This design was run with modified .lib files in place of the original ASAP7 PDK's. Gate delays, capacitances and power were changed (see the excerpt below), so these are not the results of the original ASAP7. The PDK's .lef, .gds and wire RC files are unchanged.

**config.mk**
```make
export PLATFORM = asap7
export DESIGN_NAME = temp_threshold_monitor_flat
export DESIGN_NICKNAME = d
export VERILOG_FILES = /design/src/rtl/temp_pkg.sv /design/src/rtl/temp_threshold_monitor_if.sv /design/src/rtl/sample_averager.sv /design/src/rtl/temp_threshold_monitor.sv /design/src/flat_wrapper.sv
export SDC_FILE = /design/constraint.sdc
export NUM_CORES = 1
export LEC_CHECK = 0
export ABC_AREA = 1
export BUFFER_PORTS_ARGS = -buffer_cell BUFx2_ASAP7_75t_R
export CAP_MARGIN = 25
export CORE_MARGIN = 0.5
export CORE_UTILIZATION = 60
export CORNER = TC
export CTS_BUF_LIST = BUFx8_ASAP7_75t_R
export CTS_CLUSTER_SIZE = 8
export DETAILED_ROUTE_END_ITERATION = 10
export PLACE_DENSITY = 0.83
export RECOVER_POWER = 100
export SLEW_MARGIN = 30
export SYNTH_ARGS = -nofsm -noshare
export SYNTH_HDL_FRONTEND = slang
export SYNTH_HIERARCHICAL = 1
export SYNTH_MINIMUM_KEEP_SIZE = 0
export SYNTH_SLANG_ARGS = --single-unit
export TC_NLDM_LIB_FILES = /design/modified/asap7sc7p5t_AO_RVT_TT_nldm_211120.lib /design/modified/asap7sc7p5t_INVBUF_RVT_TT_nldm_220122.lib /design/modified/asap7sc7p5t_OA_RVT_TT_nldm_211120.lib /design/modified/asap7sc7p5t_SIMPLE_RVT_TT_nldm_211120.lib /design/modified/asap7sc7p5t_SEQ_RVT_TT_nldm_220123.lib
```
**constraint.sdc**
```tcl
# times in ps, capacitances in fF
create_clock -name clk -period 217 [get_ports clk]
set_input_delay 43.4 -clock clk [delete_from_list [all_inputs] [get_ports clk]]
set_output_delay 43.4 -clock clk [all_outputs]
set_load 10 [all_outputs]
```
**src/rtl/temp_pkg.sv**
```systemverilog
// Shared constants and FSM state type for the temperature threshold monitor.
package temp_pkg;

  localparam int DATA_W = 10;
  localparam int DROP_W = 8;

  localparam logic [DATA_W-1:0] TH_HIGH_DEF = 10'd37;
  localparam logic [DATA_W-1:0] TH_LOW_DEF  = 10'd33;

  typedef enum logic [1:0] {
    ACCUM = 2'd0,
    AVG   = 2'd1,
    CMP   = 2'd2
  } state_t;

endpackage

```
**src/rtl/temp_threshold_monitor_if.sv**
```systemverilog
// Sample handshake and result bundle between the ADC side (master) and the monitor (slave).
interface temp_threshold_monitor_if
  import temp_pkg::*;
#(
  parameter int DW = DATA_W
) ();

  logic [DW-1:0]     sample_in;
  logic              sample_valid;
  logic              sample_ready;
  logic [DW-1:0]     avg_out;
  logic              avg_valid;
  logic              alarm;
  logic              alarm_rise;
  logic [DROP_W-1:0] drop_cnt;
  logic              alarm_clr;

  modport master (
    output sample_in, sample_valid, alarm_clr,
    input  sample_ready, avg_out, avg_valid, alarm, alarm_rise, drop_cnt
  );

  modport slave (
    input  sample_in, sample_valid, alarm_clr,
    output sample_ready, avg_out, avg_valid, alarm, alarm_rise, drop_cnt
  );

endinterface

```
**src/rtl/sample_averager.sv**
```systemverilog
// Block accumulator: sums 2**AVG_LOG2 accepted samples and publishes the truncated mean.
module sample_averager #(
  parameter int DATA_W   = 10,
  parameter int AVG_LOG2 = 3
) (
  input  logic              clk,
  input  logic              rstc,
  input  logic [DATA_W-1:0] i_sample,
  input  logic              i_xfer,
  output logic              o_blk_done,
  output logic [DATA_W-1:0] o_avg,
  output logic              o_avg_valid
);

  localparam int ACC_W = DATA_W + AVG_LOG2;
  localparam int CNT_W = AVG_LOG2 + 1;
  localparam logic [CNT_W-1:0] LAST_IDX = CNT_W'((1 << AVG_LOG2) - 1);

  logic [ACC_W-1:0]  r_acc;
  logic [CNT_W-1:0]  r_cnt;
  logic [DATA_W-1:0] r_avg;
  logic              r_avg_valid;
  logic [ACC_W-1:0]  w_sum;
  logic              w_last;

  // The final sum of a full all-ones block still fits in ACC_W bits.
  assign w_sum       = r_acc + ACC_W'(i_sample);
  assign w_last      = (r_cnt == LAST_IDX);
  assign o_blk_done  = i_xfer & w_last;
  assign o_avg       = r_avg;
  assign o_avg_valid = r_avg_valid;

  always_ff @(posedge clk) begin
    if (rstc) begin
      r_acc       <= '0;
      r_cnt       <= '0;
      r_avg       <= '0;
      r_avg_valid <= 1'b0;
    end else begin
      r_avg_valid <= 1'b0;
      if (i_xfer) begin
        if (w_last) begin
          r_acc       <= '0;
          r_cnt       <= '0;
          r_avg       <= DATA_W'(w_sum >> AVG_LOG2);
          r_avg_valid <= 1'b1;
        end else begin
          r_acc <= w_sum;
          r_cnt <= r_cnt + CNT_W'(1);
        end
      end
    end
  end

endmodule

```
**src/rtl/temp_threshold_monitor.sv**
```systemverilog
// Averages ADC temperature samples and drives a hysteretic over-temperature alarm.
// Define TEMP_ALARM_LATCH_EN to make the alarm sticky until alarm_clr.
module temp_threshold_monitor
  import temp_pkg::*;
#(
  parameter int                DATA_W   = temp_pkg::DATA_W,
  parameter int                AVG_LOG2 = 3,
  parameter logic [DATA_W-1:0] TH_HIGH  = TH_HIGH_DEF,
  parameter logic [DATA_W-1:0] TH_LOW   = TH_LOW_DEF
) (
  input logic                     clk,
  input logic                     rstc,
  temp_threshold_monitor_if.slave bus
);

  if (TH_LOW > TH_HIGH || AVG_LOG2 < 0 || AVG_LOG2 > 6) begin : g_bad_cfg
    $error("temp_threshold_monitor: need TH_LOW <= TH_HIGH and 0 <= AVG_LOG2 <= 6");
  end

  localparam logic [DROP_W-1:0] DROP_MAX = '1;

  state_t              r_state;
  state_t              w_state_nxt;
  logic                r_ready;
  logic                r_alarm;
  logic                r_alarm_rise;
  logic [DROP_W-1:0]   r_drop;
  logic                w_xfer;
  logic                w_blk_done;
  logic                w_set;
  logic                w_clr;
  logic [DATA_W-1:0]   w_avg;
  logic                w_avg_valid;

  assign w_xfer = bus.sample_valid & r_ready;

  sample_averager #(
    .DATA_W   (DATA_W),
    .AVG_LOG2 (AVG_LOG2)
  ) u_averager (
    .clk         (clk),
    .rstc        (rstc),
    .i_sample    (bus.sample_in),
    .i_xfer      (w_xfer),
    .o_blk_done  (w_blk_done),
    .o_avg       (w_avg),
    .o_avg_valid (w_avg_valid)
  );

  // Next state plus alarm set/clear decisions; the compare result lands while in CMP.
  always_comb begin
    w_state_nxt = r_state;
    w_set       = 1'b0;
    w_clr       = 1'b0;
    case (r_state)
      ACCUM: begin
        if (w_blk_done) begin
          w_state_nxt = AVG;
        end else begin
          w_state_nxt = ACCUM;
        end
      end
      AVG: begin
        w_state_nxt = CMP;
        w_set       = !r_alarm && (w_avg > TH_HIGH);
`ifndef TEMP_ALARM_LATCH_EN
        w_clr       = r_alarm && (w_avg < TH_LOW);
`endif
      end
      CMP:     w_state_nxt = ACCUM;
      default: w_state_nxt = ACCUM;
    endcase
`ifdef TEMP_ALARM_LATCH_EN
    w_clr = bus.alarm_clr;
`endif
  end

  always_ff @(posedge clk) begin
    if (rstc) begin
      r_state      <= ACCUM;
      r_ready      <= 1'b1;
      r_alarm      <= 1'b0;
      r_alarm_rise <= 1'b0;
      r_drop       <= '0;
    end else begin
      r_state      <= w_state_nxt;
      r_ready      <= (w_state_nxt == ACCUM);
      r_alarm_rise <= w_set;
      if (w_set) begin
        r_alarm <= 1'b1;
      end else if (w_clr) begin
        r_alarm <= 1'b0;
      end
      if (bus.sample_valid && !r_ready && (r_drop != DROP_MAX)) begin
        r_drop <= r_drop + DROP_W'(1);
      end
    end
  end

`ifndef TEMP_ALARM_LATCH_EN
  logic w_unused_clr;
  assign w_unused_clr = bus.alarm_clr;
`endif

  assign bus.sample_ready = r_ready;
  assign bus.avg_out      = w_avg;
  assign bus.avg_valid    = w_avg_valid;
  assign bus.alarm        = r_alarm;
  assign bus.alarm_rise   = r_alarm_rise;
  assign bus.drop_cnt     = r_drop;

endmodule

```
**src/flat_wrapper.sv**
```systemverilog
// flat-port wrapper written by rule: the top's interface ports become plain ports
module temp_threshold_monitor_flat import temp_pkg::*;
#(
  parameter int                DATA_W   = temp_pkg::DATA_W,
  parameter int                AVG_LOG2 = 3,
  parameter logic [DATA_W-1:0] TH_HIGH  = TH_HIGH_DEF,
  parameter logic [DATA_W-1:0] TH_LOW   = TH_LOW_DEF
)
  (clk, rstc, bus_sample_in, bus_sample_valid, bus_alarm_clr, bus_sample_ready, bus_avg_out, bus_avg_valid, bus_alarm, bus_alarm_rise, bus_drop_cnt);
  temp_threshold_monitor_if #(.DW(DATA_W)) bus_i ();
  input logic clk;
  input logic rstc;
  input wire logic [$bits(bus_i.sample_in)-1:0] bus_sample_in;
  input wire logic [$bits(bus_i.sample_valid)-1:0] bus_sample_valid;
  input wire logic [$bits(bus_i.alarm_clr)-1:0] bus_alarm_clr;
  output wire logic [$bits(bus_i.sample_ready)-1:0] bus_sample_ready;
  output wire logic [$bits(bus_i.avg_out)-1:0] bus_avg_out;
  output wire logic [$bits(bus_i.avg_valid)-1:0] bus_avg_valid;
  output wire logic [$bits(bus_i.alarm)-1:0] bus_alarm;
  output wire logic [$bits(bus_i.alarm_rise)-1:0] bus_alarm_rise;
  output wire logic [$bits(bus_i.drop_cnt)-1:0] bus_drop_cnt;
  assign bus_i.sample_in = bus_sample_in;
  assign bus_i.sample_valid = bus_sample_valid;
  assign bus_i.alarm_clr = bus_alarm_clr;
  assign bus_sample_ready = bus_i.sample_ready;
  assign bus_avg_out = bus_i.avg_out;
  assign bus_avg_valid = bus_i.avg_valid;
  assign bus_alarm = bus_i.alarm;
  assign bus_alarm_rise = bus_i.alarm_rise;
  assign bus_drop_cnt = bus_i.drop_cnt;
  temp_threshold_monitor #(.DATA_W(DATA_W), .AVG_LOG2(AVG_LOG2), .TH_HIGH(TH_HIGH), .TH_LOW(TH_LOW)) u_core (.clk(clk), .rstc(rstc), .bus(bus_i));
endmodule
```
**asap7_excerpts/config.mk**
```make
# Excerpt of asap7/config.mk
# The design's config.mk overrides what is set with ?=.
export DONT_USE_CELLS          = *x1p*_ASAP7* *xp*_ASAP7*
export DONT_USE_CELLS          += SDF* ICG*
export IO_PLACER_H             ?= M4
export IO_PLACER_V             ?= M5
export PLACE_DENSITY ?= 0.60
export MIN_ROUTING_LAYER       ?= M2
export MIN_CLK_ROUTING_LAYER   ?= M4
export MAX_ROUTING_LAYER       ?= M7
```
**asap7_excerpts/tech.lef**
```lef
# Excerpt of asap7/lef/asap7_tech_1x_201209.lef
LAYER M1
  TYPE ROUTING ;
  DIRECTION VERTICAL ;
  PITCH 0.036 ;
  WIDTH 0.018 ;
END M1
LAYER M2
  TYPE ROUTING ;
  DIRECTION HORIZONTAL ;
  WIDTH 0.018 ;
  PITCH 0.045 0.036 ;
END M2
LAYER M3
  TYPE ROUTING ;
  DIRECTION VERTICAL ;
  PITCH 0.036 ;
  WIDTH 0.018 ;
END M3
LAYER M4
  TYPE ROUTING ;
  DIRECTION HORIZONTAL ;
  PITCH 0.048 ;
  WIDTH 0.024 ;
END M4
LAYER M5
  TYPE ROUTING ;
  DIRECTION VERTICAL ;
  PITCH 0.048 ;
  WIDTH 0.024 ;
END M5
LAYER M6
  TYPE ROUTING ;
  DIRECTION HORIZONTAL ;
  PITCH 0.064 ;
  WIDTH 0.032 ;
END M6
LAYER M7
  TYPE ROUTING ;
  DIRECTION VERTICAL ;
  PITCH 0.064 ;
  WIDTH 0.032 ;
  TYPE ROUTING ;
  DIRECTION VERTICAL ;
END M7
# Excerpt of asap7/lef/asap7sc7p5t_28_R_1x_220121a.lef
SITE asap7sc7p5t
  CLASS CORE ;
  SIZE 0.054 BY 0.270 ;
END asap7sc7p5t
```
**asap7_excerpts/setRC.tcl**
```tcl
# Excerpt of asap7/setRC.tcl
# kohm/um and fF/um, for estimates until the routed wires are extracted.
set_layer_rc -layer M2 -resistance 4.62311E-02 -capacitance 1.84542E-01
set_layer_rc -layer M3 -resistance 3.63251E-02 -capacitance 1.53955E-01
set_layer_rc -layer M4 -resistance 2.03083E-02 -capacitance 1.89434E-01
set_layer_rc -layer M5 -resistance 1.93005E-02 -capacitance 1.71593E-01
set_layer_rc -layer M6 -resistance 1.18619E-02 -capacitance 1.76146E-01
set_layer_rc -layer M7 -resistance 1.25311E-02 -capacitance 1.47030E-01
set_wire_rc -signal -resistance 3.23151E-02 -capacitance 1.73323E-01
set_wire_rc -clock -resistance 5.13971E-02 -capacitance 1.44549E-01
```
**asap7_excerpts/modified/cells.lib**
```liberty
/* modified .lib (not the original values) */
/* An excerpt, not the whole library; the values are the modified ones that the flow read. Cells:
   for some kinds of gate, the type with the most instances after synthesis (run 1). It also covers
   part of the worst setup path after synthesis (run 1). Delay tables are given for some arcs of
   that path, cut to the rows and columns near its slews and loads. The other tables are samples,
   cut to their first index points. Units and nominal conditions, the same in each file, are given
   once. Other cells, attributes and tables are omitted. */
/* /design/modified/asap7sc7p5t_AO_RVT_TT_nldm_211120.lib (modified) */
library (asap7sc7p5t_AO_RVT_TT_nldm_211120) {
  delay_model : table_lookup;
  capacitive_load_unit (1,ff);
  leakage_power_unit : "1pW";
  time_unit : "1ps";
  voltage_unit : "1V";
  nom_voltage : 0.7;
  lu_table_template (delay_template_7x7_x1) {
    variable_1 : input_net_transition;
    variable_2 : total_output_net_capacitance;
  }
  power_lut_template (power_template_7x7_x1) {
    variable_1 : input_transition_time;
    variable_2 : total_output_net_capacitance;
  }
  cell (AOI21x1_ASAP7_75t_R) {
    area : 0.11664;
    leakage_power () {
      value : 224.717;
    }
    pin (Y) {
      direction : output;
      function : "(!A1 * !B) + (!A2 * !B)";
      timing () {
        related_pin : "A1";
        timing_sense : negative_unate;
        timing_type : combinational;
        cell_rise (delay_template_7x7_x1) {
          index_1 ("5, 10");
          index_2 ("0.36, 0.72, 1.44");
          values ( \
            "6.08575, 7.22387, 9.41073", \
            "7.01468, 8.142, 10.3419" \
          );
        }
      }
      internal_power () {
        related_pin : "B";
        when : "(!A1 * !A2)";
        rise_power (power_template_7x7_x1) {
          index_1 ("5, 10, 20");
          index_2 ("0.36, 0.72, 1.44");
          values ( \
            "0.367803, 0.373526, 0.380509", \
            "0.359472, 0.36659, 0.37303", \
            "0.359092, 0.359004, 0.361238" \
          );
        }
      }
    }
    pin (A1) {
      direction : input;
      capacitance : 1.16815;
    }
    pin (A2) {
      direction : input;
      capacitance : 1.01145;
    }
    pin (B) {
      direction : input;
      capacitance : 1.19109;
    }
  }
}
/* /design/modified/asap7sc7p5t_INVBUF_RVT_TT_nldm_220122.lib (modified) */
library (asap7sc7p5t_INVBUF_RVT_TT_nldm_211120) {
  lu_table_template (delay_template_7x7_x1) {
    variable_1 : input_net_transition;
    variable_2 : total_output_net_capacitance;
  }
  cell (BUFx3_ASAP7_75t_R) {
    area : 0.08748;
    pin (Y) {
      direction : output;
      function : "A";
      timing () {
        related_pin : "A";
        timing_sense : positive_unate;
        timing_type : combinational;
        cell_rise (delay_template_7x7_x1) {
          index_1 ("5, 10");
          index_2 ("2.88, 5.76, 11.52");
          values ( \
            "18.0979, 22.4036, 30.437", \
            "19.8932, 24.1962, 32.2387" \
          );
        }
      }
    }
    pin (A) {
      direction : input;
      capacitance : 0.742916;
    }
  }
  cell (BUFx6f_ASAP7_75t_R) {
    area : 0.1458;
    leakage_power () {
      value : 875.842;
    }
    pin (Y) {
      direction : output;
      function : "A";
    }
    pin (A) {
      direction : input;
      capacitance : 1.41939;
    }
  }
  cell (INVx1_ASAP7_75t_R) {
    area : 0.04374;
    leakage_power () {
      value : 126.874;
    }
    pin (Y) {
      direction : output;
      function : "!A";
      timing () {
        related_pin : "A";
        timing_sense : negative_unate;
        timing_type : combinational;
        cell_fall (delay_template_7x7_x1) {
          index_1 ("10, 20, 40");
          index_2 ("1.44, 2.88, 5.76, 11.52");
          values ( \
            "6.90853, 10.089, 16.4215, 29.0775", \
            "9.09452, 12.5132, 18.834, 31.5513", \
            "12.1194, 16.7166, 23.8333, 36.4854" \
          );
        }
      }
    }
    pin (A) {
      direction : input;
      capacitance : 0.619928;
    }
  }
}
/* /design/modified/asap7sc7p5t_OA_RVT_TT_nldm_211120.lib (modified) */
library (asap7sc7p5t_OA_RVT_TT_nldm_211120) {
  lu_table_template (delay_template_7x7_x1) {
    variable_1 : input_net_transition;
    variable_2 : total_output_net_capacitance;
  }
  cell (OA21x2_ASAP7_75t_R) {
    area : 0.10206;
    pin (Y) {
      direction : output;
      function : "(A1 * B) + (A2 * B)";
      timing () {
        related_pin : "A1";
        timing_sense : positive_unate;
        timing_type : combinational;
        cell_rise (delay_template_7x7_x1) {
          index_1 ("5, 10");
          index_2 ("1.44, 2.88, 5.76");
          values ( \
            "15.3555, 18.0403, 22.7002", \
            "16.4627, 19.1456, 23.7998" \
          );
        }
      }
    }
    pin (A1) {
      direction : input;
      capacitance : 0.715542;
    }
    pin (A2) {
      direction : input;
      capacitance : 0.754509;
    }
    pin (B) {
      direction : input;
      capacitance : 0.738724;
    }
  }
  cell (OAI21x1_ASAP7_75t_R) {
    area : 0.11664;
    leakage_power () {
      value : 187.714;
    }
    pin (Y) {
      direction : output;
      function : "(!A1 * !A2) + (!B)";
    }
    pin (A1) {
      direction : input;
      capacitance : 1.435;
    }
    pin (A2) {
      direction : input;
      capacitance : 1.22872;
    }
    pin (B) {
      direction : input;
      capacitance : 1.61339;
    }
  }
}
/* /design/modified/asap7sc7p5t_SIMPLE_RVT_TT_nldm_211120.lib (modified) */
library (asap7sc7p5t_SIMPLE_RVT_TT_nldm_211120) {
  lu_table_template (delay_template_7x7_x1) {
    variable_1 : input_net_transition;
    variable_2 : total_output_net_capacitance;
  }
  power_lut_template (power_template_7x7_x1) {
    variable_1 : input_transition_time;
    variable_2 : total_output_net_capacitance;
  }
  cell (AND2x2_ASAP7_75t_R) {
    area : 0.08748;
    leakage_power () {
      value : 209.7;
    }
    pin (Y) {
      direction : output;
      function : "(A * B)";
      timing () {
        related_pin : "B";
        timing_sense : positive_unate;
        timing_type : combinational;
        cell_rise (delay_template_7x7_x1) {
          index_1 ("20, 40, 80");
          index_2 ("1.44, 2.88, 5.76");
          values ( \
            "14.2132, 16.3247, 20.0352", \
            "17.2195, 19.3826, 23.1359", \
            "21.1959, 23.3826, 27.1646" \
          );
        }
      }
    }
    pin (A) {
      direction : input;
      capacitance : 0.623491;
    }
    pin (B) {
      direction : input;
      capacitance : 0.678955;
    }
  }
  cell (FAx1_ASAP7_75t_R) {
    area : 0.20412;
    leakage_power () {
      value : 311.918;
    }
    pin (CON) {
      direction : output;
      function : "(!A * !B) + (!A * !CI) + (!B * !CI)";
      timing () {
        related_pin : "A";
        timing_sense : negative_unate;
        timing_type : combinational;
        cell_rise (delay_template_7x7_x1) {
          index_1 ("5, 10");
          index_2 ("0.72, 1.44");
          values ( \
            "16.5149, 21.3595", \
            "17.8905, 22.7814" \
          );
        }
      }
    }
    pin (SN) {
      direction : output;
      function : "(A * B * !CI) + (A * !B * CI) + (!A * B * CI) + (!A * !B * !CI)";
    }
    pin (A) {
      direction : input;
      capacitance : 1.75388;
    }
    pin (B) {
      direction : input;
      capacitance : 1.91684;
    }
    pin (CI) {
      direction : input;
      capacitance : 1.43468;
    }
  }
  cell (NAND2x1_ASAP7_75t_R) {
    area : 0.08748;
    leakage_power () {
      value : 158.75;
    }
    pin (Y) {
      direction : output;
      function : "(!A) + (!B)";
      timing () {
        related_pin : "A";
        timing_sense : negative_unate;
        timing_type : combinational;
        cell_rise (delay_template_7x7_x1) {
          index_1 ("5, 10");
          index_2 ("0.72, 1.44");
          values ( \
            "9.13185, 11.7403", \
            "10.6414, 13.3355" \
          );
        }
      }
    }
    pin (A) {
      direction : input;
      capacitance : 1.22783;
    }
    pin (B) {
      direction : input;
      capacitance : 1.22801;
    }
  }
  cell (NOR2x1_ASAP7_75t_R) {
    area : 0.08748;
    leakage_power () {
      value : 105.04;
    }
    pin (Y) {
      direction : output;
      function : "(!A * !B)";
      timing () {
        related_pin : "A";
        timing_sense : negative_unate;
        timing_type : combinational;
        cell_rise (delay_template_7x7_x1) {
          index_1 ("20, 40, 80");
          index_2 ("1.44, 2.88");
          values ( \
            "11.8546, 15.9123", \
            "14.6348, 19.4191", \
            "18.4548, 24.4723" \
          );
        }
      }
      internal_power () {
        related_pin : "B";
        rise_power (power_template_7x7_x1) {
          index_1 ("5, 10, 20");
          index_2 ("0.72, 1.44, 2.88");
          values ( \
            "0.184746, 0.188366, 0.190968", \
            "0.178889, 0.18446, 0.186005", \
            "0.174867, 0.177836, 0.181134" \
          );
        }
      }
    }
    pin (A) {
      direction : input;
      capacitance : 1.12152;
    }
    pin (B) {
      direction : input;
      capacitance : 1.13924;
    }
  }
  cell (OR2x2_ASAP7_75t_R) {
    area : 0.08748;
    leakage_power () {
      value : 192.238;
    }
    pin (Y) {
      direction : output;
      function : "(A) + (B)";
      timing () {
        related_pin : "A";
        timing_sense : positive_unate;
        timing_type : combinational;
        cell_rise (delay_template_7x7_x1) {
          index_1 ("5, 10");
          index_2 ("1.44, 2.88, 5.76");
          values ( \
            "11.5879, 13.7008, 17.4807", \
            "12.6928, 14.8157, 18.5973" \
          );
        }
      }
    }
    pin (A) {
      direction : input;
      capacitance : 0.73474;
    }
    pin (B) {
      direction : input;
      capacitance : 0.755108;
    }
  }
  cell (XOR2x2_ASAP7_75t_R) {
    area : 0.16038;
    leakage_power () {
      value : 485.769;
    }
    pin (Y) {
      direction : output;
      function : "(A * !B) + (!A * B)";
      timing () {
        related_pin : "A";
        timing_sense : positive_unate;
        timing_type : combinational;
        when : "!B";
        cell_rise (delay_template_7x7_x1) {
          index_1 ("5, 10, 20");
          index_2 ("1.44, 2.88, 5.76");
          values ( \
            "22.6214, 26.4579, 33.033", \
            "23.806, 27.6399, 34.2149", \
            "26.0026, 29.8185, 36.3706" \
          );
        }
      }
    }
    pin (A) {
      direction : input;
      capacitance : 1.15105;
    }
    pin (B) {
      direction : input;
      capacitance : 1.21504;
    }
  }
}
/* /design/modified/asap7sc7p5t_SEQ_RVT_TT_nldm_220123.lib (modified) */
library (asap7sc7p5t_SEQ_RVT_TT_nldm_220123) {
  lu_table_template (delay_template_7x7) {
    variable_1 : input_net_transition;
    variable_2 : total_output_net_capacitance;
  }
  power_lut_template (passive_power_template_7x1) {
    variable_1 : input_transition_time;
  }
  cell (DFFHQNx1_ASAP7_75t_R) {
    area : 0.2916;
    leakage_power () {
      value : 562.856;
    }
    pin (QN) {
      direction : output;
      function : "IQN";
      timing () {
        related_pin : "CLK";
        timing_sense : non_unate;
        timing_type : rising_edge;
        cell_fall (delay_template_7x7) {
          index_1 ("5, 10, 20");
          index_2 ("0.72, 1.44, 2.88");
          values ( \
            "26.33, 29.3649, 34.188", \
            "27.3385, 30.3726, 35.1962", \
            "29.2359, 32.2709, 37.0935" \
          );
        }
      }
    }
    pin (CLK) {
      direction : input;
      capacitance : 0.531704;
      internal_power () {
        when : "(!D * !QN)";
        fall_power (passive_power_template_7x1) {
          index_1 ("5, 10, 20");
          values ( \
            "0.860756, 0.855608, 0.846759" \
          );
        }
      }
    }
    pin (D) {
      direction : input;
      capacitance : 0.625881;
    }
    ff (IQN,IQNN) {
      clocked_on : "CLK";
      next_state : "!D";
    }
  }
}
```
Results with the modified .lib:
; ---- Word-level counts from Yosys, hierarchy flattened
; Cells that the tools add are included.
[op_classes]
add_sub_neg = 3
magnitude_cmp = 2
n_eq_ne = 3
n_mux = 9
bitwise = 3
reduce_logical = 11
[op_table]
columns = operator, count
row1 = $add A13 B10 Y13, 1
row2 = $mux W13, 1
row3 = $gt A10 B6 Y1 const B, 1
row4 = $lt A10 B6 Y1 const B, 1
row5 = $add A8 B1 Y8 const B, 1
row6 = $ne A8 B8 Y1 const B, 1
row7 = $mux W1, 6
row8 = $add A4 B1 Y4 const B, 1
row9 = $eq A4 B3 Y1 const B, 1
row10 = $logic_and A1 B1 Y1, 4
row11 = $logic_not A2 Y1, 2
row12 = $mux W4, 1
row13 = $pmux W2 S2, 1
row14 = $and A1 B1 Y1, 2
row15 = $eq A2 B1 Y1 const B, 1
row16 = $logic_not A1 Y1, 2
row17 = $reduce_and A2 Y1, 1
row18 = $reduce_bool A2 Y1, 1
row19 = $reduce_or A2 Y1, 1
row20 = $not A1 Y1, 1
[word_totals]
register_bits = 41
inputBits = 14
word_cells = 40

; ---- Depth between registers and ports, before layout
; Gate-level depths: netlist (run 1).
[logic_depth]
word_depth = 5
depth_mapped = 11
ltp_nobuf = 11

; ---- Hierarchy
; The synthesis (run 1) kept the hierarchy.
[by_module_without_submodules]
columns = mod, n_inst, cells_each, area_per_inst_um2, seq_area_each_um2
row1 = sample_averager, 1, 256, 28.810, 8.165
row2 = temp_threshold_monitor, 1, 90, 10.702, 3.791

; ---- Worst setup path after synthesis (run 1)
; OpenSTA, ideal clock, no wires.
[synth_timing]
kind = reg-to-reg
start = register u_core.r_ready (netlist: u_core/bus.sample_ready)
end = register u_core.u_averager.r_acc[5]
setup_time_ps = 8.5
t_arrival_ps = 194.1
slack_ps = 14.4
path_stages_with_launch = 9
period_less_slack_ps = 202.6
path_cell_list = DFFHQNx1 > INVx1 > AND2x2 > BUFx3 > INVx1 > NOR2x1 > BUFx6f > OA21x2 > OA21x2
[synth_between]
elab_chain_cells = 1
[synth_rtl]
columns = element, line_no
row1 = from (decl), temp_threshold_monitor.sv:24  ; logic r_ready;
row2 = from (signal assigned), temp_threshold_monitor.sv:87  ; r_ready <= (w_state_nxt == ACCUM);
row3 = $and A1 B1 Y1, temp_threshold_monitor.sv:35  ; assign w_xfer = bus.sample_valid & r_ready;
row4 = via u_core.w_xfer, temp_threshold_monitor.sv:28  ; logic w_xfer;
row5 = to (signal assigned), sample_averager.sv:48  ; r_acc <= w_sum;
row6 = to (decl), sample_averager.sv:19  ; logic [ACC_W-1:0] r_acc;
; The timed path passes the listed nets, and every way through them passes these cells.
; A chain may end at the register's enable or synchronous reset.

; ---- Worst setup path in the final report (run 1)
[layout_timing]
start = register u_core.u_averager.r_acc[1]
end = register u_core.u_averager.r_acc[6]
[layout_between]
elab_chain_cells = 2
[layout_rtl]
columns = element, line_no
row1 = $add A13 B10 Y13, sample_averager.sv:27  ; assign w_sum = r_acc + ACC_W'(i_sample);
row2 = $mux W13, sample_averager.sv:42  ; if (w_last) begin
; Every way passes these cells.

; ---- Use of the excerpt's cells after synthesis (run 1)
[synth_cell_usage]
columns = cell, count, area_um2
row1 = INVx1, 68, 2.974
row2 = NOR2x1, 45, 3.937
row3 = DFFHQNx1, 41, 11.956
row4 = AND2x2, 29, 2.537
row5 = AOI21x1, 26, 3.033
row6 = OAI21x1, 24, 2.799
row7 = NAND2x1, 15, 1.312
row8 = OA21x2, 10, 1.021
row9 = OR2x2, 4, 0.350
row10 = BUFx6f, 3, 0.437
row11 = BUFx3, 3, 0.262
row12 = XOR2x2, 2, 0.321
row13 = FAx1, 1, 0.204
row14 = other types (22), 75, 8.369
row15 = total, 346, 39.512

; ---- Cell delays on the worst setup path before layout (run 1)
; OpenSTA, ideal clock, no wires.
[synth_launch]
kind = reg-to-reg
launch_clock_arrival_ps = 0.0
[synth_path_arcs]
columns = cell, arc, edge_in_out, input_slew_ps, fanout, output_load_fF, arc_delay_ps, out_arrival_ps
row1 = DFFHQNx1, CLK -> QN, rise -> fall, 0.0, 2, 1.23, 27.5, 27.5
row2 = INVx1, A -> Y, fall -> rise, 13.4, 2, 10.68, 33.6, 61.0
row3 = AND2x2, B -> Y, rise -> rise, 64.7, 1, 0.74, 18.6, 79.6
row4 = BUFx3, A -> Y, rise -> rise, 6.3, 9, 7.29, 25.0, 104.6
row5 = INVx1, A -> Y, rise -> fall, 25.9, 6, 4.44, 17.3, 121.9
row6 = NOR2x1, A -> Y, fall -> rise, 23.1, 2, 2.18, 14.4, 136.4
row7 = BUFx6f, A -> Y, rise -> rise, 17.5, 10, 11.70, 26.2, 162.5
row8 = OA21x2, B -> Y, rise -> rise, 21.9, 1, 0.71, 17.3, 179.9
row9 = OA21x2, A1 -> Y, rise -> rise, 6.8, 1, 0.63, 14.2, 194.1
[synth_path_end]
t_arrival_ps = 194.1
t_required_ps = 208.5
slack_ps = 14.4

Results with the modified .lib:
==> run metrics, run 1 <==
final core occ=between 70% and 80%; Max stage delay cell, worst path=DFFHQNx1; Vias=2793; Post-Route Setup TNS=0 ps; Root Buffer=BUFx8; clock slew at reported path FFs=approximately 18 ps; Post-route DRC=0; Clk pwr share=between 20 and 30%; vias in the first global route=between 2000 and 3000; Reg power frac=approximately 54%; drt wl/cell=1.38 um; Yosys top cell area share=a little under a third; Worst VDD drop=4840 uV; M3 wire len=304 um; Hold WS=28.6 ps; GRT Resource Usage Total=10.2%; Post-DRT Antenna Nets=0; biggest cell delay along the critical path=between 30 and 40 ps; crit-path max FO=4; cts-stage hold buffer count=0; fin crit share=a little under 90%; Vias per Instance=6.28; net count after synthesis=361; Die Width=roughly 9 um; DP Area=about 43 um2; Syn Area/Cell=0.114 um2; first-pass GRT wire length=1.06 mm; Worst-Margin Slew=approximately 96 ps; routed wire length on M4=~57 um; Final Instance Area=roughly 45 um2; CP Capture Type=register; Pwr per Cell Area=approximately 15000 nW/um2; Syn Inst Count=346; ant diodes=0; Pre-Repair DR Iteration Count=2; DIE AREA=83.1 um2; Arr. time, crit path=roughly 240 ps; hold crit path type=in -> reg; # placed instances=about 440; Psw=between 0.15 and 0.2 mW; status=complete, no violations; sequential fraction of the synthesis area=about 30%; cts bufs inserted=5; final setup fails=0; Logic pwr share=19.1%; fmax=5240 MHz; Layout area overhead=12.7%; Cell Chain, Critical Path=INVx2, FAx1, INVx1, OAI21x1, AOI21x1, AOI21x1, XOR2x1, AO21x1, AND2x2; nets=401; sw frac=between 20% and 30%; share of cells above drive strength 1=slightly below 30%; Post-Syn Area=39.5 um2; pin count of the biggest net entering global routing=15; initial drt markers=31; Worst Skew=2.75 ps; Setup crit start kind=register; Initial Utilization=around 63%; Yosys reg bits=41; WL final=614 um; H-tree levels=2; Req. time, crit path=roughly 270 ps; Final Hold Viols=0; non-filler cells, final=about 450; TritonCTS clock tree=done; WL M2=241 um; num rows=29; synth warn=34; most frequent CP cell=AOI21x1; internal power=roughly 0.49 mW; worst-case clock buffer depth=2; unrepaired setup endpoints after global routing=false; Sink Count=41; Detailed Place HPWL=497 um; Synth area leaders=DFFHQNx1 30%, NOR2x1 10%, AOI21x1 7.7%, INVx1 7.5%, OAI21x1 7.1%; Tmin final=around 190 ps; total congestion overflow=0; later-pin clock latency in the skew report=between 50 and 60 ps; RD Place Congestion=between 0.5 and 0.6; post-CTS setup buffer count=0; Synth cell types=35; most frequent cells in the layout=69 x INVx1, 47 x NOR2x1, 41 x DFFHQNx1; Die H=~9.1 um; num ports=36; max-slew violations=0; CORE AREA=around 63 um2; Lkg Pwr=roughly 76 nW; biggest area consumer among synthesized cells=DFFHQNx1; fill cell count=~360; most common cell after layout, fill and taps aside=INVx1; kind of critical path=reg -> reg; Slew HR=between 60% and 70%; port bufs=34; Gates resized, CTS repair=0; Max Cap Viol=0
## routing by layer
metal / vias to the layer above / part of all wire (%) / GRT usage [%]
M4: 22 / 9.3 / 2.42
M3: 129 / 50 / 20.4
M5: 0 / 2.0 / 2.31
M6: 0 / 0 / 0
M2: 1482 / 39 / 24.3
M7: - / 0 / 0
M1: 1160 / - / -
## layout make-up
cell class	instances	area [um2]	area share, %
Multi-Input combinational cell	221	23.1	52.0
Sequential cell	41	12.0	26.9
Inverter	77	3.51	7.89
Timing Repair Buffer	40	2.99	6.71
Tap cell	58	1.69	3.80
Clock buffer	6	1.05	2.36
Clock inverter	2	0.190	0.426
## worst max-delay path, delay by kind of cell (launching register included)
| family | cells | cell delay [ps] |
|---|---|---|
| compound gates | 4 | 67 |
| xor+xnor | 1 | 29 |
| fa+ha+maj | 1 | 17 |
| buf+inv | 2 | 27 |
| flops | 1 | 35 |
| simple gates | 1 | 11 |
## state kept, by name, indices dropped and copies added, names as in the netlist
signal                         count
u_core/bus.alarm                   1
u_core/bus.alarm_rise              1
u_core/bus.drop_cnt                8
u_core/bus.sample_ready            1
u_core/r_state                     2
u_core/u_averager/o_avg           10
u_core/u_averager/o_avg_valid      1
u_core/u_averager/r_acc           13
u_core/u_averager/r_cnt            4
## cells by family after synthesis
logic type               share of synthesized area [%]
AND/OR/NAND/NOR                                   31.8
XOR/XNOR                                          1.66
flip-flops                                        30.3
AO/OA/AOI/OAI                                     24.9
adder cells (fa/ha/maj)                          0.517
buffers and inverters                             10.9
## worst paths after layout
check                                          startpoint                                 endpoint  slack, ps  cells after the start
setup reg to reg  u_core/u_averager/r_acc[1]$_SDFFE_PP0P_  u_core/u_averager/r_acc[6]$_SDFFE_PP0P_         26                      9
setup / recovery  u_core/u_averager/r_acc[1]$_SDFFE_PP0P_  u_core/u_averager/r_acc[6]$_SDFFE_PP0P_         26                      9
hold / removal                                       rstc      u_core/bus.drop_cnt[1]$_SDFFE_PP0P_         29                      4
hold reg to reg   u_core/u_averager/o_avg[4]$_SDFFE_PP0P_  u_core/u_averager/o_avg[4]$_SDFFE_PP0P_         31                      1
## cells in the mapped netlist, drive strengths merged
cell type   n
AO21       12
AOI221      1
AOI22       3
INV        77
OR4         1
AOI21      26
OAI22       4
NAND2      15
AND4        3
AND2       31
OA211       1
XOR2        3
OAI21      24
AOI211      1
OR3         4
OR2         5
AND3       17
AO22        3
XNOR2       1
NOR2       53
DFFHQN     41
FA          1
BUF         7
OA21       10
NOR3        2
## through the flow
| step | total power [mW] | worst slack (ps) |
|---|---|---|
| 2_1_floorplan | 0.482 | 14.4 |
| 3_3_place_gp | 0.496 | 1.93 |
| 3_5_place_dp | 0.497 | -0.417 |
| 4_1_cts | 0.670 | 22.4 |
| 5_1_grt | 0.681 | 17.9 |
| 6_report | 0.668 | 26.2 |
## power by group through the flow
stage,clock network (mW),registers [mW],logic (mW)
finish,0.183,0.357,0.127
global route,0.191,0.357,0.133
CTS,0.185,0.358,0.128
detailed placement,0,0.370,0.128
global placement,0,0.370,0.126
floorplan,0,0.369,0.113
Note: power is estimated with default switching activity, not from simulation.
==> run 2, diff against run 1 <==
--- a/config.mk
+++ b/config.mk
@@ -5,7 +5,7 @@
 export SDC_FILE = /design/constraint.sdc
 export NUM_CORES = 1
 export LEC_CHECK = 0
-export ABC_AREA = 1
+export ABC_AREA = 0
 export BUFFER_PORTS_ARGS = -buffer_cell BUFx2_ASAP7_75t_R
 export CAP_MARGIN = 25
 export CORE_MARGIN = 0.5
@@ -14,7 +14,7 @@
 export CTS_BUF_LIST = BUFx8_ASAP7_75t_R
 export CTS_CLUSTER_SIZE = 8
 export DETAILED_ROUTE_END_ITERATION = 10
-export PLACE_DENSITY = 0.83
+export PLACE_DENSITY = 0.84
 export RECOVER_POWER = 100
 export SLEW_MARGIN = 30
 export SYNTH_ARGS = -nofsm -noshare
Results with the modified .lib:
==> run 2 against run 1 <==
  * Power rose by 11%
  * Register-to-register slack got worse by 40 ps
  * Utilization rose by 4.2 points
  * Hold slack improved by 0.19 ps
  * Combinational power rose by 55%
  * Critical path depth rose by 1
  * Synthesized area fell by 7.0%
  * The flow now finishes with violations (setup timing)
  * Clock power fell by 5%
  * Setup slack got worse by 40 ps
  * Maximum frequency fell by 17%
  * Clock-buffer cell count did not move
==> run metrics, run 2 <==
share of cells above drive strength 1=43.3% (was 29.7%); cts-stage hold buffer count=0 (unchanged); fin crit share=106% (was 87.9%); Syn Inst Count=291 (was 346); Largest Register=u_core/u_averager/r_acc (unchanged); Final Hold Viols=0 (unchanged); Vias per Instance=6.49 (was 6.28); Post-route DRC=0 (unchanged); port bufs=34 (unchanged); ys flop type=DFFHQNx1 (unchanged); first-pass GRT wire length=995 um (was 1.06 mm); non-filler cells, final=412 (was 445); Initial Utilization=62.5% (was 62.7%); H-tree levels=2 (unchanged); synth warn=34 (unchanged); status=complete, but fails checks (was complete, no violations); drt wl/cell=1.48 um (was 1.38 um); WL final=610 um (was 614 um); sw frac=25.2% (was 26.1%); Detailed Place HPWL=489 um (was 497 um); nets=370 (was 401); Vias=2673 (was 2793); ant diodes=0 (unchanged); Synth area leaders=DFFHQNx1 33%, INVx1 5.4%, AND2x2 5.0%, OA211x2 4.4%, XNOR2x2 4.4% (was DFFHQNx1 30%, NOR2x1 10%, AOI21x1 7.7%, INVx1 7.5%, OAI21x1 7.1%); Syn Area/Cell=0.126 um2 (was 0.114 um2); cts bufs inserted=5 (unchanged); initial drt markers=51 (was 31); max reg flops=13 (unchanged); Clk pwr share=23.4% (was 27.4%); biggest area consumer among synthesized cells=DFFHQNx1 (unchanged); Worst-Margin Slew=59.6 ps (was 96.5 ps); final setup fails=8 (was 0); Worst VDD drop=4270 uV (was 4840 uV); net count after synthesis=306 (was 361); unrepaired setup endpoints after global routing=true (was false); Pre-Repair DR Iteration Count=2 (unchanged); Root Buffer=BUFx8 (unchanged); Layout area overhead=19.8% (was 12.7%); pin count of the biggest net entering global routing=15 (unchanged); kind of critical path=reg -> reg (unchanged); DP Area=42.8 um2 (was 43.4 um2); Final WS setup=-13.6 ps (was 26.2 ps); most common cell after layout, fill and taps aside=INVx1 (unchanged); Tmin final=231 ps (was 191 ps); Die Width=8.83 um (was 9.11 um); Max Cap Viol=0 (unchanged); Post-Route Setup TNS=-33.6 ps (was 0 ps); vias in the first global route=2410 (was 2556); failing checks=setup timing; TritonCTS clock tree=done (unchanged); fmax=4340 MHz (was 5240 MHz); Yosys top cell area share=32.5% (was 30.3%); Yosys reg bits=41 (unchanged); Worst Skew=3.21 ps (was 2.75 ps); Cell Chain, Critical Path=INVx2, AND2x4, FAx1, INVx1, MAJx2, AO21x1, AO22x2, AOI221x1, XNOR2x2, OA21x2 (was INVx2, FAx1, INVx1, OAI21x1, AOI21x1, AOI21x1, XOR2x1, AO21x1, AND2x2); num rows=28 (was 29); Critical path buffers and inverters=2 (unchanged); CP Capture Type=register (unchanged); internal power=0.557 mW (was 0.493 mW); Reg power frac=50.1% (was 53.5%); RD Place Congestion=0.548 (was 0.553); clock slew at reported path FFs=18 ps (about the same); Pwr per Cell Area=16900 nW/um2 (was 15000 nW/um2); later-pin clock latency in the skew report=51 ps (about the same); biggest cell delay along the critical path=41 ps (was 35 ps); Lkg Pwr=78.8 nW (was 76.5 nW); GRT Resource Usage Total=10.0% (was 10.2%); Req. time, crit path=264 ps (was 266 ps); top-count cell post-synth=INVx1 (unchanged); Max stage delay cell, worst path=XNOR2x2 (was DFFHQNx1); total congestion overflow=0 (unchanged); crit-path max FO=3 (was 4); DIE AREA=77.9 um2 (was 83.1 um2); Logic pwr share=26.4% (was 19.1%); # placed instances=403 (was 437); Post-synth top cells=45 x INVx1, 41 x DFFHQNx1, 21 x AND2x2, 17 x NOR2x1 (was 68 x INVx1, 45 x NOR2x1, 41 x DFFHQNx1, 29 x AND2x2, 26 x AOI21x1); Synth cell types=39 (was 35); Final Instance Area=44.0 um2 (was 44.5 um2); Post-Syn Area=36.7 um2 (was 39.5 um2); Die H=8.83 um (was 9.11 um); Post-synth ARST share=0% (unchanged); Sink Count=41 (unchanged); hold crit path type=in -> reg (unchanged); Psw=0.187 mW (was 0.174 mW); Post-DRT Antenna Nets=0 (unchanged); sequential fraction of the synthesis area=32.5% (was 30.3%); CP delay by family, top=compound AO/OA/AOI/OAI gates (unchanged); max-slew violations=0 (unchanged); Slew HR=81.4% (was 69.8%); Setup crit start kind=register (unchanged); CORE AREA=58.8 um2 (was 63.0 um2); num ports=36 (unchanged); Arr. time, crit path=278 ps (was 239 ps); worst-case clock buffer depth=2 (unchanged); most frequent cells in the layout=45 x INVx1, 41 x DFFHQNx1, 37 x BUFx2 (was 69 x INVx1, 47 x NOR2x1, 41 x DFFHQNx1)
run 2: cell types whose count changed in the layout (fill, tap and decap cells not counted), sizes merged, moves of 6 or more:
cell and delta:
NOR2 -36, INV -30, BUF +25, AOI21 -18, XNOR2 +17, OAI21 -16, OA211 +13, AND2 -10
OR3 +9, AND3 -7, OR4 +6
run 2: final cells by class:
| type | instances | area [um2] |
|---|---|---|
| well taps | 56 | 1.63 |
| repair buffers | 65 | 5.21 |
| multi-input cells | 195 | 22.0 |
| fillers | 313 | 14.8 |
| flip-flops and latches | 41 | 12.0 |
| clock inverters | 2 | 0.131 |
| clock buffers | 6 | 1.05 |
| inverters | 47 | 2.10 |
run 2: tightest hold or removal path: cells and delay by family:
family / cells / cell delay (ps)
buffers and inverters: 1 / 24
AND/OR/NAND/NOR: 1 / 14
AO/OA/AOI/OAI: 1 / 5
run 2: power by group through the flow:
stage	registers, mW	logic (mW)	clock network (mW)
after global routing	0.373	0.203	0.182
after floorplan	0.384	0.158	0
after global placement	0.384	0.194	0
final	0.373	0.197	0.174
after detailed placement	0.384	0.196	0
after CTS	0.373	0.196	0.176
run 2: kinds of logic after synthesis:
logic type,count (synthesis),share of synthesized area [%]
AOI/OAI and AO/OA,74,23.8
xor gates and xnor gates,22,9.92
adders and majority gates,3,1.27
buffers and inverters,55,7.86
DFF,41,32.5
and+or+nand+nor,96,24.6
run 2: timing repair:
item                       in CTS  in global routing
gates resized for setup         1                  0
setup endpoints to repair       5                  7
setup buffers                   0                  1
pin swaps                      13                 12
hold endpoints to repair        0                  0
run 2: final timing paths:
kind | startpoint | to | slack, ps | cells past startpoint
worst max-delay path | u_core/u_averager/r_acc[0]$_SDFFE_PP0P_ | u_core/u_averager/o_avg[7]$_SDFFE_PP0P_ | -14 | 10
worst min-delay path | rstc | u_core/u_averager/r_acc[9]$_SDFFE_PP0P_ | 29 | 3
worst max register to register | u_core/u_averager/r_acc[0]$_SDFFE_PP0P_ | u_core/u_averager/o_avg[7]$_SDFFE_PP0P_ | -14 | 10
worst min register to register | u_core/u_averager/o_avg[8]$_SDFFE_PP0P_ | u_core/u_averager/o_avg[8]$_SDFFE_PP0P_ | 32 | 1
run 2: metrics by stage:
| stage | hold slack (ps) | power (mW) | setup WS [ps] | utilization [%] |
|---|---|---|---|---|
| 2_1_floorplan | 30.4 | 0.542 | -13.2 | - |
| 3_3_place_gp | 31.2 | 0.578 | -32.8 | 72.9 |
| 3_5_place_dp | 32.0 | 0.580 | -37.5 | 72.9 |
| 4_1_cts | 29.7 | 0.745 | -16.6 | 74.9 |
| 5_1_grt | 29.0 | 0.759 | -21.2 | 74.9 |
| 6_report | 28.8 | 0.744 | -13.6 | 74.9 |
run 2: routing by layer:
layer	part of all wire, %	global-route usage (%)	routed length [um]	up-vias
M7	0	0	0	-
M6	0	0	0	0
M5	2.3	3.29	14	0
M4	7.5	2.03	46	19
M3	50	20.0	302	121
M2	40	23.3	246	1435
M1	-	-	-	1098
==> run 3, diff against run 2 <==
--- a/config.mk
+++ b/config.mk
@@ -14,6 +14,7 @@
 export CTS_BUF_LIST = BUFx8_ASAP7_75t_R
 export CTS_CLUSTER_SIZE = 8
 export DETAILED_ROUTE_END_ITERATION = 10
+export GPL_TIMING_DRIVEN = 0
 export PLACE_DENSITY = 0.84
 export RECOVER_POWER = 100
 export SLEW_MARGIN = 30
Results with the modified .lib:
==> run 3 against run 2 <==
  * The run still ends with setup timing unresolved
  * Utilization shrank 2.6 points
  * Clock power up 5%
  * Clock-buffer cell count is the same
  * Setup slack better by 1.6 ps
==> run metrics, run 3 (synthesis gave the netlist of run 2 again) <==
later-pin clock latency in the skew report=51 ps (about the same); Arr. time, crit path=272 ps (was 278 ps); most common cell after layout, fill and taps aside=INVx1 (unchanged); Max Cap Viol=0 (unchanged); Detailed Place HPWL=456 um (was 489 um); TritonCTS clock tree=done (unchanged); Post-DRT Antenna Nets=0 (unchanged); ant diodes=0 (unchanged); fin crit share=106% (about the same); Slew HR=82.1% (was 81.4%); Vias=2543 (was 2673); status=complete, but fails checks (unchanged); Post-Route Setup TNS=-43.9 ps (was -33.6 ps); fmax=4370 MHz (was 4340 MHz); register-to-register setup slack=-12 ps (was -14 ps); area of the multi-input gates=22.0 um2 (unchanged); port bufs=34 (unchanged); WL final=591 um (was 610 um); first-pass GRT wire length=935 um (was 995 um); cts-stage hold buffer count=0 (unchanged); register area=12.0 um2 (unchanged); cts bufs inserted=5 (unchanged); WL M2=235 um (was 246 um); share of cells above drive strength 1=40.5% (was 43.3%); Worst-Margin Slew=57.3 ps (was 59.6 ps); hold crit path type=in -> reg (unchanged); CP Capture Type=register (unchanged); worst-case clock buffer depth=2 (unchanged); Worst Skew=3.10 ps (was 3.21 ps); failing checks=setup timing (unchanged); drt wl/cell=1.50 um (was 1.48 um); Vias per Instance=6.45 (was 6.49); Worst VDD drop=5190 uV (was 4270 uV); DIE AREA=77.9 um2 (unchanged); most frequent cells in the layout=44 x INVx1, 41 x DFFHQNx1, 39 x BUFx2 (was 45 x INVx1, 41 x DFFHQNx1, 37 x BUFx2); kind of critical path=reg -> reg (unchanged); Lkg Pwr=75.0 nW (was 78.8 nW); max-slew violations=0 (unchanged); GRT Resource Usage Total=9.50% (was 10.0%); Setup crit start kind=register (unchanged); max reg flops=13 (unchanged); Die Width=8.83 um (unchanged); CORE AREA=58.8 um2 (unchanged); routed wire length on M4=46 um (unchanged); Post-route DRC=0 (unchanged); num rows=28 (unchanged); Final WS setup=-12.0 ps (was -13.6 ps); Largest Register=u_core/u_averager/r_acc (unchanged); pin count of the biggest net entering global routing=14 (was 15); vias in the first global route=2282 (was 2410); fill cell count=321 (was 313); nets=352 (was 370); Tmin final=229 ps (was 231 ps); initial drt markers=36 (was 51); Layout area overhead=15.7% (was 19.8%); H-tree levels=2 (unchanged); clock slew at reported path FFs=19 ps (was 18 ps); M3 wire len=298 um (was 302 um); Sink Count=41 (unchanged); Req. time, crit path=260 ps (was 264 ps); unrepaired setup endpoints after global routing=true (unchanged); Die H=8.83 um (unchanged); final setup fails=8 (unchanged); Pwr per Cell Area=17300 nW/um2 (was 16900 nW/um2); Pre-Repair DR Iteration Count=2 (unchanged); crit-path max FO=2 (was 3); Final Hold Viols=0 (unchanged); Initial Utilization=62.5% (unchanged); non-filler cells, final=394 (was 412); RD Place Congestion=0.558 (was 0.548); # placed instances=381 (was 403); Root Buffer=BUFx8 (unchanged); num ports=36 (unchanged); total congestion overflow=0 (unchanged)
## run 3: cell types whose count changed in the layout (fill, tap and decap cells not counted)
cell,before,now
BUFx2,37,39
INVx5,0,1
BUFx5,0,1
INVx1,45,44
BUFx3,27,6
## run 3: metrics by stage
stage | cell area [um2] | utilization (%) | total power, mW | setup slack (ps) | hold slack (ps)
6_report | 42.5 | 72.3 | 0.737 | -12.0 | 30.0
5_1_grt | 42.5 | 72.3 | 0.751 | -15.6 | 31.3
4_1_cts | 42.5 | 72.4 | 0.737 | -16.4 | 29.7
3_5_place_dp | 41.0 | 69.7 | 0.562 | -48.0 | 31.7
3_3_place_gp | 41.0 | 69.7 | 0.561 | -45.3 | 31.3
2_1_floorplan | 36.8 | - | 0.542 | -13.2 | 30.4
## run 3: layout make-up
type                    count  share of cell area [%]
flip-flops and latches     41                    28.1
well taps                  56                    3.84
multi-input cells         195                    51.6
clock buffers               6                    2.47
plain buffers               8                    1.68
inverters                  47                    4.94
clock inverters             2                   0.446
repair buffers             39                    6.86
## run 3: routing by layer
layer | part of all wire [%] | global-route usage [%]
M7 | 0 | 0
M4 | 7.8 | 2.14
M5 | 1.7 | 2.51
M2 | 40 | 22.3
M6 | 0 | 0
M3 | 50 | 19.1
## run 3: worst paths after layout
| path | startpoint | end | depth (start not counted) |
|---|---|---|---|
| max | u_core/u_averager/r_acc[0]$_SDFFE_PP0P_ | u_core/u_averager/r_acc[10]$_SDFFE_PP0P_ | 11 |
| min | bus_sample_in[0] | u_core/u_averager/r_acc[0]$_SDFFE_PP0P_ | 3 |
| max reg2reg | u_core/u_averager/r_acc[0]$_SDFFE_PP0P_ | u_core/u_averager/r_acc[10]$_SDFFE_PP0P_ | 11 |
| min reg2reg | u_core/u_averager/o_avg[8]$_SDFFE_PP0P_ | u_core/u_averager/o_avg[8]$_SDFFE_PP0P_ | 1 |
## run 3: critical path: stages, from the launching register on
cell,delay (ps)
DFFHQNx1,35
INVx2,7
AND2x4,11
FAx1,21
INVx1,9
MAJx2,24
AO21x1,18
AO22x2,22
AOI221x1,19
BUFx3,25
AO21x1,15
OA21x2,15
## run 3: what timing repair did
action / 4_1_cts / 5_1_grt
pin swaps: 17 / 8
setup buffers: 4 / 1
resized for setup: 0 / 2
endpoints found under the hold margin: 0 / 0
setup endpoints to repair: 8 / 10
## run 3: power breakdown
group	internal, mW	leakage [nW]	total, mW	switching [mW]
combinational	0.0968	49.2	0.182	0.0848
sequential	0.358	22.1	0.372	0.0141
clock	0.0925	3.64	0.183	0.0906
